--- src/rtl/ags_pkg.sv ---
// Shared types and constants for the AGS serial frame decoder.
package ags_pkg;

  // Decoder FSM states, one per frame field.
  typedef enum logic [1:0] {
    IDLE   = 2'd0,
    DATA   = 2'd1,
    PARITY = 2'd2,
    STOP   = 2'd3
  } state_t;

  // Line levels that delimit a frame.
  localparam logic START_BIT = 1'b0;
  localparam logic STOP_BIT  = 1'b1;

  // Default payload width in bits.
  localparam int DEFAULT_DATA_W = 8;

endpackage

--- src/rtl/ags_parity_acc.sv ---
// Running even-parity accumulator: cleared on the start bit, folds in each
// data/parity bit; reads 0 at the stop bit when the frame parity is good.
module ags_parity_acc (
  input  logic clk,
  input  logic rst,
  input  logic clear,
  input  logic en,
  input  logic bit_in,
  output logic parity
);

  // XOR every enabled bit into the accumulator; clear has priority.
  always_ff @(posedge clk or posedge rst) begin
    if (rst) begin
      parity <= 1'b0;
    end else if (clear) begin
      parity <= 1'b0;
    end else if (en) begin
      parity <= parity ^ bit_in;
    end
  end

endmodule

--- src/rtl/from_ags_decoder.sv ---
// Serial frame decoder: start bit, DATA_W data bits LSB first, optional even
// parity bit, stop bit. One line sample per clock, no oversampling.
// Outputs are registered; the payload-valid, parity-error and framing-error
// strobes are mutually exclusive one-cycle pulses with no backpressure,
// asserted on the edge that samples the stop bit.
module from_ags_decoder
  import ags_pkg::*;
#(
  parameter int DATA_W    = DEFAULT_DATA_W,
  parameter int PARITY_EN = 1
) (
  input  logic              clk,
  input  logic              rst,
  input  logic              __in0,
  output logic [DATA_W-1:0] __out0,
  output logic              __out1,
  output logic              __out2,
  output logic              __out3
);

  // Counter sized to index the payload; guarded for the 1-bit payload case.
  localparam int CNT_W = (DATA_W > 1) ? $clog2(DATA_W) : 1;
  localparam logic [CNT_W-1:0] LAST_BIT = CNT_W'(DATA_W - 1);

  // FSM state is kept as a named enum so checkers can bind to it directly.
  state_t            state;
  logic [CNT_W-1:0]  cnt;
  logic [DATA_W-1:0] shreg;
  logic              parity;
  logic              parity_clear;
  logic              parity_en;
  logic              parity_ok;

  // Parity restarts on an accepted start bit and absorbs data + parity bits.
  assign parity_clear = (state == IDLE) && (__in0 == START_BIT);
  assign parity_en    = (state == DATA) || (state == PARITY);
  assign parity_ok    = (PARITY_EN == 0) || (parity == 1'b0);

  ags_parity_acc u_parity (
    .clk    (clk),
    .rst    (rst),
    .clear  (parity_clear),
    .en     (parity_en),
    .bit_in (__in0),
    .parity (parity)
  );

  // Frame FSM with registered payload and one-cycle result strobes.
  always_ff @(posedge clk or posedge rst) begin
    if (rst) begin
      state  <= IDLE;
      cnt    <= '0;
      shreg  <= '0;
      __out0 <= '0;
      __out1 <= 1'b0;
      __out2 <= 1'b0;
      __out3 <= 1'b0;
    end else begin
      __out1 <= 1'b0;
      __out2 <= 1'b0;
      __out3 <= 1'b0;
      case (state)
        IDLE: begin
          if (__in0 == START_BIT) begin
            state <= DATA;
            cnt   <= '0;
          end
        end
        DATA: begin
          shreg[cnt] <= __in0;
          if (cnt == LAST_BIT) begin
            cnt   <= '0;
            state <= (PARITY_EN != 0) ? PARITY : STOP;
          end else begin
            cnt <= cnt + CNT_W'(1);
          end
        end
        PARITY: begin
          // The parity bit itself is absorbed by the accumulator.
          state <= STOP;
        end
        STOP: begin
          // A 0 here is a framing error, never a new start bit.
          if (__in0 == STOP_BIT) begin
            if (parity_ok) begin
              __out0 <= shreg;
              __out1 <= 1'b1;
            end else begin
              __out2 <= 1'b1;
            end
          end else begin
            __out3 <= 1'b1;
          end
          state <= IDLE;
        end
        default: state <= IDLE;
      endcase
    end
  end

endmodule

--- config.mk ---
export PLATFORM = ihp-sg13g2
export DESIGN_NAME = from_ags_decoder
export DESIGN_NICKNAME = d
export VERILOG_FILES = /design/src/rtl/ags_pkg.sv /design/src/rtl/ags_parity_acc.sv /design/src/rtl/from_ags_decoder.sv
export SDC_FILE = /design/constraint.sdc
export NUM_CORES = 1
export LEC_CHECK = 0
export ABC_CLOCK_PERIOD_IN_PS = 1800
export BUFFER_PORTS_ARGS = -buffer_cell sg13g2_buf_4
export CELL_PAD_IN_SITES_DETAIL_PLACEMENT = 0
export CELL_PAD_IN_SITES_GLOBAL_PLACEMENT = 1
export CORE_ASPECT_RATIO = 0.7
export CORE_MARGIN = 20
export CORE_UTILIZATION = 25
export DETAILED_ROUTE_END_ITERATION = 10
export PLACE_DENSITY_LB_ADDON = 0.1
export SLEW_MARGIN = 40
export SYNTH_ARGS = -nofsm -noshare
export SYNTH_HDL_FRONTEND = slang
export SYNTH_SLANG_ARGS = --single-unit
export TNS_END_PERCENT = 5
--- constraint.sdc ---
create_clock -name clk -period 1.8 [get_ports clk]
set_input_delay 0.09 -clock clk [delete_from_list [all_inputs] [get_ports clk]]
set_output_delay 0.09 -clock clk [all_outputs]
set_load 0.01 [all_outputs]
### After elaboration in Yosys (flattened, before gate mapping)

Index checks and enable logic that the tools add are counted.

| operators by class | value |
|---|---|
| reductions and logical operators | 9 |
| $add $sub $neg | 1 |
| shifts and indexed selects | 0 |
| $lt $le $gt $ge | 2 |
| $mul | 0 |
| bitwise operators | 3 |
| equality and inequality tests | 6 |
| divide/modulo/power cells | 0 |
| multiplexer cells | 19 |

Operators by type and width:

| cell | count |
|---|---|
| 2-to-1 mux 1 bit | 11 |
| bitwise mux 8 bit | 1 |
| case mux 2 bit (4 select lines) | 1 |
| 2-to-1 mux 3 bit | 2 |
| case mux 3 bit (2 select lines) | 1 |
| == test 2 bit (second input constant) | 2 |
| less-than comparator 3 x 4 -> 1 bit (second input constant) | 1 |
| 2-to-1 mux 2 bit | 2 |
| AND reduction 2 bit | 2 |
| nonzero test 2 bit | 2 |
| adder 3 x 1 -> 3 bit (second input constant) | 1 |
| demux 1 bit (select 3 bit) | 1 |
| == test 3 bit (second input constant) | 1 |
| >= comparator 3 x 1 -> 1 bit (second input constant) | 1 |
| AND reduction 3 bit | 1 |
| == test 2 x 1 -> 1 bit (second input constant) | 1 |
| logical AND 1 bit | 2 |
| logical NOT 2 bit | 1 |
| != test 2 x 1 -> 1 bit (second input constant) | 1 |
| != test 2 bit (second input constant) | 1 |
| inverter 1 bit | 2 |
| logical OR 1 bit | 1 |
| bitwise XOR 1 bit | 1 |

| storage, ports and cells | value |
|---|---|
| bits in read-only memories | 0 |
| logic and storage cells | 48 |
| register bits after elaboration | 25 |
| latch bits | 0 |
| memories kept | 0 |
| output and inout bits | 11 |
| bits in writable memories | 0 |

### Depth between registers and ports, before layout

| depth | value |
|---|---|
| word-level depth | 5 |
| depth in mapped cells | 5 |
| depth with buffers taken out | 3 |

### Hierarchy

A second synthesis with hierarchy kept.

| second synthesis, totals | value |
|---|---|
| cells, all modules | 89 |
| area, all modules | 1977.7 sq um |

Modules (own cells, without submodules):

| module | sequential area each (sq um) | cells an instance | times used | area an instance (sq um) |
|---|---|---|---|---|
| from_ags_decoder | 1175.7 | 83 | 1 | 1877.9 |
| ags_parity_acc | 49.0 | 6 | 1 | 99.8 |

### Worst setup path after synthesis

No wires, ideal clock.

| timing path | value |
|---|---|
| path kind | register -> register |
| start | register state[1] |
| end | register shreg[4] |
| setup time | 122 ps |
| setup slack | 945 ps |
| cell stages (with the launch flop) | 5 |
| required time | 1678 ps |
| arrival | 733 ps |
| cell sequence | dfrbpq_1 -> buf_16 -> nand3b_1 -> nor3_2 -> mux2_1 |

| on the way | value |
|---|---|
| cells in the longest elaborated chain, start to end | 1 |

Ends and longest elaborated chain:

| item | line | RTL |
|---|---|---|
| from (decl) | from_ags_decoder.sv:26 | `state_t state;` |
| from (signal assigned) | from_ags_decoder.sv:73 | `state <= (PARITY_EN != 0) ? PARITY : STOP;` |
| == test 2 x 1 -> 1 bit | from_ags_decoder.sv:62 | `case (state)` |
| to (signal, indexed assignment) | from_ags_decoder.sv:70 | `shreg[cnt] <= __in0;` |
| to (decl) | from_ags_decoder.sv:28 | `logic [DATA_W-1:0] shreg;` |

No other way between the ends.
A chain may end at the register's enable or synchronous reset.

### Final worst setup path

| timing path | value |
|---|---|
| start | register state[0] |
| end | register __out0[2] |

| on the way | value |
|---|---|
| cells in the longest elaborated chain, start to end | 2 |

Ends and longest elaborated chain:

| item | line | RTL |
|---|---|---|
| == test 2 bit | from_ags_decoder.sv:62 |  |
| AND reduction 3 bit (no line) | n/a |  |
| to (signal assigned) | from_ags_decoder.sv:86 | `__out0 <= shreg;` |
| to (decl) | from_ags_decoder.sv:15 | `output logic [DATA_W-1:0] __out0,` |

No other way between the ends.

==> results_dict.tcl <==
set metrics [dict create \
    clock_sinks 25 \
    period_minus_slack_ps 1080 \
    cts-root-buf "buf_4" \
    via_count 674 \
    dieArea_mm2 0.0171 \
    grt_max_degree 9 \
    syn-cell-area_mm2 0.00204 \
    cp-end-kind "flop" \
    dr.pass1.iters 4 \
    drv_cap 0 \
    core_area_mm2 0.00772 \
    worstHoldPathType "input pin to flop" \
    worst_pin_slew_ps 256 \
    grt.overflow.total 0 \
    setup_ws_ps 722 \
    max_slew_margin_pct 89.8 \
    ioPinCount 14 \
    ys_seq_elements 25 \
    skew_ps 4.30 \
    post_route_cells_drive_above_1_share_pct 20.7 \
    cts_buffers 5 \
    finalWirelength_um 3010 \
    htree_levels 2 \
    synth.distinct_cells 25 \
    finalHoldViolCount 0 \
    setup_viol 0 \
    syn_avg_cell_area_um2 23.1 \
    vdd.ir_drop.worst_mv 3.59 \
    final_cell_mix "25 x dfrbpq_1, 18 x buf_4, 17 x mux2_1" \
    ys_warn_count 1 \
    p_per_area_mw_per_mm2 829 \
    p_leak_nw 351 \
    portBuffers 13 \
    syn2layout_area_growth_pct 10.5 \
    min_period_over_period_pct 59.9 \
    die_w_um 148 \
    fin_hold_ws_ps 44.0 \
    synth-main-ff-cell "dfrbpq_1" \
    fin_nets 113 \
    clock_path_buffers 2 \
    cts_resized 0 \
    critPathArrivalTime_ps 1150 \
    die_h_um 116 \
    start_util_pct 26.4 \
    cp_max_fo 8 \
    postCtsSetupBuffers 0 \
    outcome "complete, no violations" \
    grt_pass1_vias 716 \
    antenna_found_initial 0 \
    syn_inst 88 \
    ant_nets 0 \
    place_area_mm2 0.00216 \
    slew_violations 0 \
    tapCellCount 0 \
    post-place-ws_ps 706 \
    drc 0 \
    fanout_violations 0 \
    clkTransAtPathRegs_ps 50 \
    clk-insertion-delay-late_ps 190 \
    cts_tree "built" \
    hpwlAfterDp_um 2300 \
    fmax_mhz 928 \
    required_ps 1880 \
    viasPerCell 6.07 \
    routabilityCongestion 0.457 \
    crit_type "flop to flop" \
    synth_nets 91 \
    worstSetupStartpointType "flop" \
    drtIter0Drc 19 \
    postLayoutCellArea_mm2 0.00225 \
    final_common_cell "dfrbpq_1" \
    tns_ps 0 \
    wl_per_cell_um 27.1 \
    row_count 19 \
    grt_pass1_wl_um 4700 \
    antennaDiodeCount 0 \
    track_usage_pct 2.62 \
    cts_hold_buf 0 \
    ys_seq_area_share_pct 60.2 \
    rsz0062_at_grt "no" \
]
## power by group
part | switching [mW] | internal (mW) | total (mW)
logic | 0.175 | 0.277 | 0.452
clock network | 0.125 | 0.108 | 0.233
registers | 0.113 | 1.07 | 1.18
## through the flow
step	utilization, %	cells	total power, mW
floorplan	-	88	1.52
finish	29.1	111	1.86
CTS	29.1	111	1.89
global route	29.1	111	1.96
detailed placement	28.0	103	1.65
global placement	28.0	103	1.66
## registers in the layout, indices dropped and copies added (netlist names)
name,cells
__out1,1
u_parity.parity,1
cnt,3
__out0,8
__out2,1
__out3,1
state,2
shreg,8
## layout make-up
cell class	count	area, µm²
Clock buffer	5	72.6
Clock inverter	3	16.3
Inverter	5	27.2
Fill cell	520	5470
Multi-Input combinational cell	53	670
Sequential cell	25	1220
Timing Repair Buffer	20	240
## critical path, cell delays in order, from the launching register on
cell      delay [ps]
dfrbpq_1         280
nand2_1          140
nor3_2           110
buf_1            230
mux2_1           210
## cell usage after synthesis, types with 2 or more instances
master	n	share of area (%)
buf_8	2	2.3
dfrbpq_1	25	60
inv_1	5	1.3
mux2_1	17	15
nand2_1	2	0.71
nand2b_1	2	0.89
nor2_1	4	1.4
nor2b_1	4	1.8
nor3_1	3	1.3
nor3_2	2	1.6
o21ai_1	8	3.6
## metal layers
metal	vias to the layer above	track usage (%)	routed length, µm
Metal3	0	5.04	1690
Metal1	367	-	-
Metal4	0	0	0
Metal2	307	5.47	1330
Metal5	-	0	0
## path summary, 6_finish.rpt
| kind | endpoint | slack (ps) | depth (start not counted) | start |
|---|---|---|---|---|
| setup / recovery | __out0[2] | 720 | 4 | state[0] |
| hold / removal | __out3 | 40 | 2 | __in0 |
| setup reg to reg | __out0[2] | 720 | 4 | state[0] |
| hold reg to reg | __out0[5] | 320 | 1 | __out0[5] |
| max in group asynchronous | __out0[1] | 1320 | 3 | rst |
| min in group asynchronous | __out0[0] | 160 | 2 | rst |
## cell families (layout without fill, tap and decap cells)
family	Yosys count	in the layout	share of synthesized area, %
flip-flops	25	25	60.2
AND/OR/NAND/NOR	23	23	11.1
multiplexers	17	17	15.2
AO/OA/AOI/OAI	12	12	5.88
buffers and inverters	10	33	6.95
XOR/XNOR	1	1	0.713
Power figures use the tool's default switching activity.
